**src/rtl/rv32m_pkg.sv**
```systemverilog
// Shared RV32M constants: funct3 select codes, divider FSM encoding and the
// MULDIV opcode/funct7 pattern used by the ID decoder and the execution units.
package rv32m_pkg;

   // R-type OP opcode and the funct7 value that selects the M extension
   localparam logic [6:0] OPCODE_OP    = 7'b0110011;
   localparam logic [6:0] FUNCT7_MULDIV = 7'b0000001;

   // Divide-group funct3 codes; bit 2 set marks the divide group
   localparam logic [2:0] FUNCT3_DIV  = 3'b100;
   localparam logic [2:0] FUNCT3_DIVU = 3'b101;
   localparam logic [2:0] FUNCT3_REM  = 3'b110;
   localparam logic [2:0] FUNCT3_REMU = 3'b111;

   // Divider FSM state encoding
   localparam logic [1:0] S_IDLE = 2'd0;
   localparam logic [1:0] S_CALC = 2'd1;
   localparam logic [1:0] S_DONE = 2'd2;

endpackage

```
**src/rtl/rv32m_div_unit.sv**
```systemverilog
// Iterative radix-2 restoring divider for DIV/DIVU/REM/REMU. Works on operand
// magnitudes and applies the sign fix-up on the final iteration. Divide-by-zero
// and signed overflow bypass the iterations and finish in a single cycle.
module rv32m_div_unit
   import rv32m_pkg::*;
#(
   parameter int unsigned DATA_WIDTH = 32
) (
   input  logic                  clk,
   input  logic                  n_rst,
   input  logic                  i_start,
   input  logic [2:0]            i_Funct3,
   input  logic [DATA_WIDTH-1:0] i_Dividend,
   input  logic [DATA_WIDTH-1:0] i_Divisor,
   input  logic                  i_kill,
   output logic                  o_ctrl_Busy,
   output logic                  o_valid,
   output logic [DATA_WIDTH-1:0] o_Result
);

   localparam int unsigned CW = (DATA_WIDTH > 1) ? $clog2(DATA_WIDTH) : 1;
   localparam logic [CW-1:0] CNT_LAST = CW'(DATA_WIDTH - 1);
   localparam logic [DATA_WIDTH-1:0] MIN_NEG = {1'b1, {(DATA_WIDTH-1){1'b0}}};

   logic [1:0]            state_q, state_d;
   logic [CW-1:0]         cnt_q, cnt_d;
   logic                  op_rem_q, op_rem_d;
   logic                  neg_quo_q, neg_quo_d;
   logic                  neg_rem_q, neg_rem_d;
   logic [DATA_WIDTH-1:0] dvd_q, dvd_d;   // dividend shifting out, quotient shifting in
   logic [DATA_WIDTH-1:0] dsr_q, dsr_d;
   logic [DATA_WIDTH-1:0] rem_q, rem_d;
   logic [DATA_WIDTH-1:0] result_q, result_d;

   logic                  is_signed, sign_a, sign_b;
   logic [DATA_WIDTH-1:0] abs_a, abs_b;
   logic                  accept, div_zero, overflow;
   logic [DATA_WIDTH-1:0] special_res;
   logic [DATA_WIDTH:0]   rem_shift, rem_diff;
   logic                  q_bit;
   logic [DATA_WIDTH-1:0] rem_step, quo_step, quo_fin, rem_fin;

   // Request decode and operand magnitudes
   always_comb begin
      is_signed = ~i_Funct3[0];
      sign_a    = is_signed & i_Dividend[DATA_WIDTH-1];
      sign_b    = is_signed & i_Divisor[DATA_WIDTH-1];
      abs_a     = sign_a ? (~i_Dividend + 1'b1) : i_Dividend;
      abs_b     = sign_b ? (~i_Divisor + 1'b1) : i_Divisor;
      accept    = (state_q == S_IDLE) & i_start & i_Funct3[2] & ~i_kill;
      div_zero  = (i_Divisor == '0);
      overflow  = is_signed & (i_Dividend == MIN_NEG) & (i_Divisor == '1);
      if (div_zero) begin
         special_res = i_Funct3[1] ? i_Dividend : '1;
      end else begin
         special_res = i_Funct3[1] ? '0 : MIN_NEG;
      end
   end

   // One restoring step plus the sign-corrected final values
   always_comb begin
      // Remainder is kept one bit wider during the compare so no bit is lost
      rem_shift = {rem_q, dvd_q[DATA_WIDTH-1]};
      rem_diff  = rem_shift - {1'b0, dsr_q};
      q_bit     = (rem_shift >= {1'b0, dsr_q});
      rem_step  = q_bit ? rem_diff[DATA_WIDTH-1:0] : rem_shift[DATA_WIDTH-1:0];
      quo_step  = {dvd_q[DATA_WIDTH-2:0], q_bit};
      quo_fin   = neg_quo_q ? (~quo_step + 1'b1) : quo_step;
      rem_fin   = neg_rem_q ? (~rem_step + 1'b1) : rem_step;
   end

   // FSM and datapath next-state
   always_comb begin
      state_d   = state_q;
      cnt_d     = cnt_q;
      op_rem_d  = op_rem_q;
      neg_quo_d = neg_quo_q;
      neg_rem_d = neg_rem_q;
      dvd_d     = dvd_q;
      dsr_d     = dsr_q;
      rem_d     = rem_q;
      result_d  = result_q;
      case (state_q)
         S_IDLE: begin
            if (accept) begin
               op_rem_d  = i_Funct3[1];
               neg_quo_d = sign_a ^ sign_b;
               neg_rem_d = sign_a;
               dvd_d     = abs_a;
               dsr_d     = abs_b;
               rem_d     = '0;
               cnt_d     = CNT_LAST;
               if (div_zero || overflow) begin
                  result_d = special_res;
                  state_d  = S_DONE;
               end else begin
                  state_d  = S_CALC;
               end
            end
         end
         S_CALC: begin
            rem_d = rem_step;
            dvd_d = quo_step;
            cnt_d = cnt_q - 1'b1;
            if (cnt_q == '0) begin
               result_d = op_rem_q ? rem_fin : quo_fin;
               state_d  = S_DONE;
            end
         end
         S_DONE:  state_d = S_IDLE;
         default: state_d = S_IDLE;
      endcase
      // A flush abandons the operation and leaves the last result in place
      if (i_kill) begin
         state_d  = S_IDLE;
         result_d = result_q;
      end
   end

   // State registers
   always_ff @(posedge clk or negedge n_rst) begin
      if (!n_rst) begin
         state_q   <= S_IDLE;
         cnt_q     <= '0;
         op_rem_q  <= 1'b0;
         neg_quo_q <= 1'b0;
         neg_rem_q <= 1'b0;
         dvd_q     <= '0;
         dsr_q     <= '0;
         rem_q     <= '0;
         result_q  <= '0;
      end else begin
         state_q   <= state_d;
         cnt_q     <= cnt_d;
         op_rem_q  <= op_rem_d;
         neg_quo_q <= neg_quo_d;
         neg_rem_q <= neg_rem_d;
         dvd_q     <= dvd_d;
         dsr_q     <= dsr_d;
         rem_q     <= rem_d;
         result_q  <= result_d;
      end
   end

   // Busy covers the request cycle so the pipeline freezes immediately
   always_comb begin
      o_ctrl_Busy = accept | (state_q == S_CALC);
      o_valid     = (state_q == S_DONE) & ~i_kill;
      o_Result    = result_q;
   end

endmodule

```
**config.mk**
```make
export PLATFORM = ihp-sg13g2
export DESIGN_NAME = rv32m_div_unit
export DESIGN_NICKNAME = d
export VERILOG_FILES = /design/src/rtl/rv32m_pkg.sv /design/src/rtl/rv32m_div_unit.sv
export SDC_FILE = /design/constraint.sdc
export NUM_CORES = 1
export LEC_CHECK = 0
export BUFFER_PORTS_ARGS = -buffer_cell sg13g2_buf_2
export CORE_ASPECT_RATIO = 0.5
export CORE_UTILIZATION = 35
export CTS_CLUSTER_SIZE = 8
export DETAILED_ROUTE_END_ITERATION = 12
export PLACE_DENSITY = 0.63
export SYNTH_ARGS = -nofsm -noshare
export SYNTH_HDL_FRONTEND = slang
export SYNTH_SLANG_ARGS = --single-unit
export TNS_END_PERCENT = 100
```
**constraint.sdc**
```tcl
create_clock -name clk -period 5.4 [get_ports clk]
set_input_delay 0.27 -clock clk [delete_from_list [all_inputs] [get_ports clk]]
set_output_delay 0.27 -clock clk [all_outputs]
set_load 0.01 [all_outputs]
```
==> results of run 1 <==
## worst max-delay path: cells and delay by family, from the launching register on
family / cells / cell delay [ns]
buf+inv: 3 / 0.59
compound gates: 4 / 0.92
simple gates: 9 / 1.70
xor+xnor: 1 / 0.23
flops: 1 / 0.25
## power breakdown
group          internal, W  total (W)  switching [W]
clock              0.00132    0.00180       0.000477
sequential         0.00175    0.00198       0.000231
combinational      0.00103    0.00274        0.00171
total              0.00409    0.00652        0.00242
## placed cells by master, fill, tap and decap left out, types with 5 or more instances in the layout
| cell | Yosys | routed |
|---|---|---|
| or4_1 | 14 | 14 |
| a21oi_2 | 5 | 5 |
| buf_16 | 1 | 49 |
| nor3_2 | 8 | 8 |
| nor3_1 | 55 | 55 |
| a21oi_1 | 103 | 103 |
| nand3_1 | 55 | 55 |
| nor4_1 | 35 | 35 |
| nand2b_1 | 59 | 59 |
| and2_1 | 26 | 26 |
| nand3b_1 | 15 | 15 |
| inv_1 | 84 | 94 |
| o21ai_1 | 218 | 218 |
| a221oi_1 | 27 | 27 |
| a22oi_1 | 66 | 66 |
| nand2_1 | 164 | 164 |
| nor2b_1 | 42 | 42 |
| dfrbpq_1 | 138 | 138 |
| or2_1 | 23 | 23 |
| nor2_1 | 134 | 134 |
| and3_1 | 17 | 17 |
| mux2_1 | 15 | 15 |
| and4_1 | 24 | 24 |
| buf_2 | 76 | 104 |
| or3_1 | 20 | 20 |
| nor4_2 | 10 | 10 |
| xnor2_1 | 102 | 102 |
| nand4_1 | 46 | 46 |
| buf_1 | 154 | 143 |
| xor2_1 | 55 | 55 |
| a21o_1 | 28 | 28 |
## layer usage
metal / up-vias / part of all wire, %
Metal4: 6 / 3.8
Metal2: 6111 / 51
Metal5: - / 0.11
Metal3: 396 / 45
Metal1: 6513 / -
## cell type report
| type | instances | area [um2] |
|---|---|---|
| Multi-Input combinational cell | 1376 | 14100 |
| Clock inverter | 10 | 54.4 |
| Inverter | 85 | 464 |
| Timing Repair Buffer | 247 | 1980 |
| Sequential cell | 138 | 6760 |
| Fill cell | 4260 | 41400 |
| Clock buffer | 49 | 2220 |
## metrics by stage
step / total power (W) / setup slack (ns) / instance area (um2) / hold slack [ns] / util [%]
final: 0.00652 / 1.59 / 25600 / 0.180 / 38.2
after global routing: 0.00688 / 1.39 / 25600 / 0.152 / 38.2
after CTS: 0.00647 / 1.67 / 25600 / 0.151 / 38.2
after detailed placement: 0.00465 / 1.69 / 23300 / 0.281 / 34.8
after global placement: 0.00465 / 1.80 / 23300 / 0.278 / 34.8
after floorplan: 0.00429 / 2.49 / 23900 / 0.263 / -
## cell families (layout without fill, tap and decap cells)
group	count (synthesis)	in the layout
muxes	16	16
DFF	138	138
buffers and inverters	359	391
xor gates and xnor gates	157	157
AOI/OAI and AO/OA	449	449
and+or+nand+nor	754	754
## path summary, 6_finish.rpt
kind,from,end,slack [ns],depth (start not counted)
setup / recovery,dsr_q[0],o_Result[31],1.59,17
hold / removal,n_rst,dvd_q[28],0.18,1
setup reg to reg,dsr_q[0],o_Result[31],1.59,17
hold reg to reg,cnt_q[2],cnt_q[2],0.29,1
max in group asynchronous,n_rst,dsr_q[9],3.88,6
min in group clk,i_kill,state_q[0],0.22,3
## sequential cells by signal (all words and copies together), names as in the netlist
| signal | flops |
|---|---|
| cnt_q | 5 |
| dsr_q | 32 |
| dvd_q | 32 |
| neg_quo_q | 1 |
| neg_rem_q | 1 |
| o_Result | 32 |
| op_rem_q | 1 |
| rem_q | 32 |
| state_q | 2 |
==> flow_summary.json, run 1 <==
{
  "taps": 0,
  "nets": 1968,
  "die_h_um": 220,
  "yosys.area_share.simple_pct": 29.5,
  "max_slew_margin_pct": 75.6,
  "wl_per_cell_um": 30.3,
  "critPathKind": "register to register",
  "fin_skew_ns": 0.00999,
  "grtUsagemetal3_pct": 13.5,
  "final_cell_count_no_fill": 1905,
  "antenna_left": 0,
  "violations": "fanout limit",
  "min-delay-path-class": "primary input to asynchronous set/reset pin",
  "initial_utilization_pct": 35.7,
  "fmax_mhz": 263,
  "finalCriticalPeriod_ns": 3.81,
  "post-dp-hpwl_um": 46300,
  "yosys-top-cells-count": "o21ai_1, nand2_1, buf_1",
  "drv_fanout": 1,
  "critical-path-max-stage-delay_ns": 0.35,
  "cts_buffer_depth": 3,
  "setup_viol": 0,
  "ys_ff_latch": 138,
  "post-route-period-util_pct": 70.5,
  "finalSetupTns_ns": 0,
  "post_cts_resized": 0,
  "drc_errors": 0,
  "cts_buffers": 49,
  "antenna_found_initial": 0,
  "worstSetupStartpointType": "register",
  "grt_pass1_wl_um": 87100,
  "end_kind": "register",
  "wl_metal3_um": 26100,
  "worst_pin_slew_ns": 0.611,
  "required_ns": 5.57,
  "vias_per_cell": 6.84,
  "grt_max_degree": 17,
  "crit_chain": "nand2b_1 -> a221oi_1 -> nor3_2 -> a221oi_1 -> a21o_2 -> and4_1 -> buf_1 -> buf_1 -> nor2_2 -> xnor2_1 -> nor4_2 -> and4_1 -> and4_1 -> buf_1 -> nand4_1 -> a221oi_1 -> nor3_2",
  "clock_latency_ns": 0.30,
  "yosysTopAreaCellShare_pct": 28.3,
  "use_metal4_pct": 0.0819,
  "metal2_usage_pct": 20.3,
  "grtUsageTotal_pct": 8.29,
  "overflow": 0,
  "grt-busiest-layer": "Metal2",
  "io_buffers": 104,
  "synthMuxAreaShare_pct": 1.22,
  "synthXorXnorAreaFrac_pct": 9.53,
  "syn_area_um2": 23900,
  "crit_slowest_cell": "nor4_2",
  "synthCells": 1873,
  "die-area_um2": 89000,
  "fp.dieW_um": 405,
  "power_density_nw_per_um2": 255,
  "grt_pass1_vias": 12700,
  "synthFlopType": "dfrbpq_1",
  "antenna_cells": 0,
  "drive_gt1_share_pct": 9.82,
  "area_delta_synth_final_pct": 6.96,
  "peakVddDrop_mv": 5.18,
  "hold_violations": 0,
  "slew_violations": 0,
  "synth_comb_area_leader": "simple AND/OR/NAND/NOR gates",
  "first_pass_iters": 5,
  "yosysMostFrequentCell": "o21ai_1",
  "cts_tree": "built",
  "synth.distinct_cells": 40,
  "yosysSeqAreaShare_pct": 28.3,
  "core_area_um2": 67000,
  "synth_compound_area_share_pct": 18.7,
  "crit_fanout": 8,
  "cts_sinks": 138,
  "htree_levels": 5,
  "placementRows": 48,
  "ios": 105,
  "cts_hold_buf": 0,
  "post-cts-setup-buffers": 0,
  "wl_um": 57700,
  "arrival_ns": 3.97,
  "route.metal4.wl_um": 2210,
  "clkTransAtPathRegs_ns": 0.02,
  "dr_total_vias": 13000,
  "metal2Wirelength_um": 29300,
  "yosysWarnings": 1,
  "status": "complete, but fails checks",
  "static-leakage-power_nw": 2730,
  "cap_viol_max_count": 0,
  "syn_nets": 1944,
  "place_inst": 1846,
  "synth.top_cells.by_area": "dfrbpq_1, o21ai_1, xnor2_1",
  "rsz0062_at_grt": "no",
  "cts_root_buffer": "buf_16",
  "gp_congestion": 0.495,
  "synth_top_cell_by_area": "dfrbpq_1",
  "avgSynthCellArea_um2": 12.8,
  "drt-initial-drc-count": 1002
}
No activity file was read; power rests on OpenSTA's default activity.
==> run 2: changes to the inputs <==
--- a/config.mk
+++ b/config.mk
@@ -5,12 +5,13 @@
 export SDC_FILE = /design/constraint.sdc
 export NUM_CORES = 1
 export LEC_CHECK = 0
+export ABC_AREA = 1
 export BUFFER_PORTS_ARGS = -buffer_cell sg13g2_buf_2
 export CORE_ASPECT_RATIO = 0.5
 export CORE_UTILIZATION = 35
 export CTS_CLUSTER_SIZE = 8
 export DETAILED_ROUTE_END_ITERATION = 12
-export PLACE_DENSITY = 0.63
+export PLACE_DENSITY = 0.66
 export SYNTH_ARGS = -nofsm -noshare
 export SYNTH_HDL_FRONTEND = slang
 export SYNTH_SLANG_ARGS = --single-unit
==> constraint.sdc (replaced) <==
create_clock -name clk -period 3.3 [get_ports clk]
set_input_delay 0.165 -clock clk [delete_from_list [all_inputs] [get_ports clk]]
set_output_delay 0.165 -clock clk [all_outputs]
set_load 0.01 [all_outputs]
==> run 2 against run 1 <==
Effect of this change: the flow finishes with violations (fanout limit, setup timing); clock skew rose by 0.0045 ns; count of clock-buffer cells in the layout did not move; final cell count rose by 28%; combinational power rose by 92%; clock power rose by 65%; register-to-register slack got worse by 3.2 ns; total power rose by 74%; cell area rose by 14%; non-clock buffer count rose by 685; sequential share of layout area fell by 3.2 points; critical path type unchanged.
==> flow_summary.json, run 2 <==
{
  "yosys-top-cells-count": "nor2_1, nand2_1, inv_1",
  "cts_hold_buf": 0,
  "io_buffers": 104,
  "post-dp-hpwl_um": 34700,
  "synth.distinct_cells": 29,
  "cts_buffer_depth": 3,
  "cts_tree": "built",
  "rsz0062_at_grt": "yes",
  "yosysSeqAreaShare_pct": 35.7,
  "yosysMostFrequentCell": "nor2_1",
  "htree_levels": 5,
  "clkTransAtPathRegs_ns": 0.02,
  "fp.dieW_um": 364,
  "antenna_found_initial": 0,
  "required_ns": 3.47,
  "crit_top_cell": "nand2_2",
  "final_cell_mix": "buf_1, nor2_1, inv_1, nand2_1, o21ai_1",
  "yosysWarnings": 1,
  "antenna_cells": 0,
  "fin_skew_ns": 0.0145,
  "grt_max_degree": 17,
  "grtUsageTotal_pct": 10.2,
  "final_common_cell": "buf_1",
  "overflow": 0,
  "ios": 105,
  "grt_pass1_wl_um": 88300,
  "cts_root_buffer": "buf_16",
  "arrival_ns": 5.04,
  "grt_pass1_vias": 13500,
  "status": "complete, but fails checks",
  "cts_buffers": 49,
  "die-area_um2": 72600,
  "ys_ff_latch": 138,
  "yosysTopAreaCellShare_pct": 35.7,
  "synthFlopType": "dfrbpq_1",
  "wl_per_cell_um": 26.2,
  "critPathKind": "register to register",
  "avgSynthCellArea_um2": 12.3,
  "slew_violations": 0,
  "nFillCells": 2851,
  "fmax_mhz": 205,
  "syn_nets": 1606,
  "finalSetupTns_ns": -53.85,
  "syn_area_um2": 18900,
  "worstSetupStartpointType": "register",
  "peakVddDrop_mv": 9.24,
  "clock_latency_ns": 0.30,
  "initial_utilization_pct": 35.5,
  "synth.top_cells.by_area": "dfrbpq_1, nor2_1, o21ai_1",
  "area_delta_synth_final_pct": 53.8,
  "synth_top_cell_by_area": "dfrbpq_1",
  "drv_fanout": 1,
  "hold_violations": 0,
  "max_slew_margin_pct": 86.5,
  "critical-path-max-stage-delay_ns": 0.23,
  "place_ws_ns": -0.882,
  "end_kind": "register",
  "core_area_um2": 53400,
  "worst_slack_ns": -1.57,
  "gp_congestion": 0.442,
  "drt-initial-drc-count": 1454,
  "cts_sinks": 138,
  "taps": 0,
  "synthCells": 1535,
  "post-route-period-util_pct": 148,
  "setup_viol": 72,
  "worst_pin_slew_ns": 0.338,
  "placementRows": 43,
  "vias_per_cell": 6.07,
  "drive_gt1_share_pct": 17.9,
  "first_pass_iters": 6,
  "crit_slowest_cell": "nand4_1",
  "cap_viol_max_count": 0,
  "dr_total_vias": 14900,
  "drc_errors": 0,
  "multi_input_area_um2": 10900,
  "finalCriticalPeriod_ns": 4.87,
  "nets": 2510,
  "min-delay-path-class": "primary input to register",
  "ff_latch_area_um2": 6770,
  "crit_fanout": 7,
  "violations": "fanout limit, setup timing",
  "power_density_nw_per_um2": 389,
  "static-leakage-power_nw": 1760,
  "die_h_um": 199,
  "antenna_left": 0,
  "wl_um": 64100
}
-- run 2: path summary, 6_finish.rpt --
check                      slack, ns           from  depth (start not counted)      endpoint
max in group asynchronous       2.23          n_rst                          4      dvd_q[3]
max                            -1.57       dsr_q[1]                         53  o_Result[29]
min                             0.11  i_Divisor[22]                          3     dsr_q[22]
min reg2reg                     0.28   o_Result[17]                          2  o_Result[17]
max reg2reg                    -1.57       dsr_q[1]                         53  o_Result[29]
min in group asynchronous       0.14          n_rst                          1  o_Result[11]
-- run 2: report_power, final --
group / switching (W) / total [W] / internal, W
logic: 0.00280 / 0.00525 / 0.00244
registers: 0.000276 / 0.00312 / 0.00284
clock network: 0.000807 / 0.00297 / 0.00216
total: 0.00389 / 0.0113 / 0.00744
-- run 2: cell type report --
cell class / instances / area share (%)
clock inverter: 10 / 0.187
multi-input combinational: 1130 / 37.6
inverter: 188 / 3.84
timing repair buffer: 932 / 27.5
sequential: 138 / 23.2
clock buffer: 49 / 7.64
-- run 2: kinds of logic after synthesis --
| family | count (synthesis) | share of synthesized area (%) |
|---|---|---|
| AND/OR/NAND/NOR | 631 | 27.1 |
| AO/OA/AOI/OAI | 394 | 20.0 |
| buffers and inverters | 267 | 9.21 |
| flip-flops | 138 | 35.7 |
| XOR/XNOR | 105 | 8.05 |
-- run 2: repair_timing --
action,4_1_cts,5_1_grt
setup endpoints to repair,43,74
setup buffers,350,186
pin swaps,29,103
gates resized for setup,75,192
-- run 2: critical path: cells and delay by family (launching register included) --
kind / cells / cell delay [ns]
buf+inv: 6 / 0.58
flops: 1 / 0.18
simple gates: 45 / 3.76
compound gates: 2 / 0.24
-- run 2: per-stage QoR --
stage	hold WS (ns)	total power [W]	cell area, um2	std cells	utilization, %
CTS	0.0799	0.0102	27600	2374	51.7
finish	0.110	0.0113	29100	2447	54.5
global route	0.0942	0.0119	29100	2447	54.5
detailed placement	0.281	0.00656	22300	1966	41.8
floorplan	0.262	0.00529	19000	1535	-
global placement	0.278	0.00651	22300	1965	41.8
-- run 2: layer usage --
metal / vias to the layer above / wire (um) / global-route usage (%)
Metal1: 6922 / - / -
Metal2: 6715 / 31300 / 26.7
Metal3: 1169 / 23100 / 13.9
Metal4: 55 / 9360 / 1.88
Metal5: - / 302 / 0
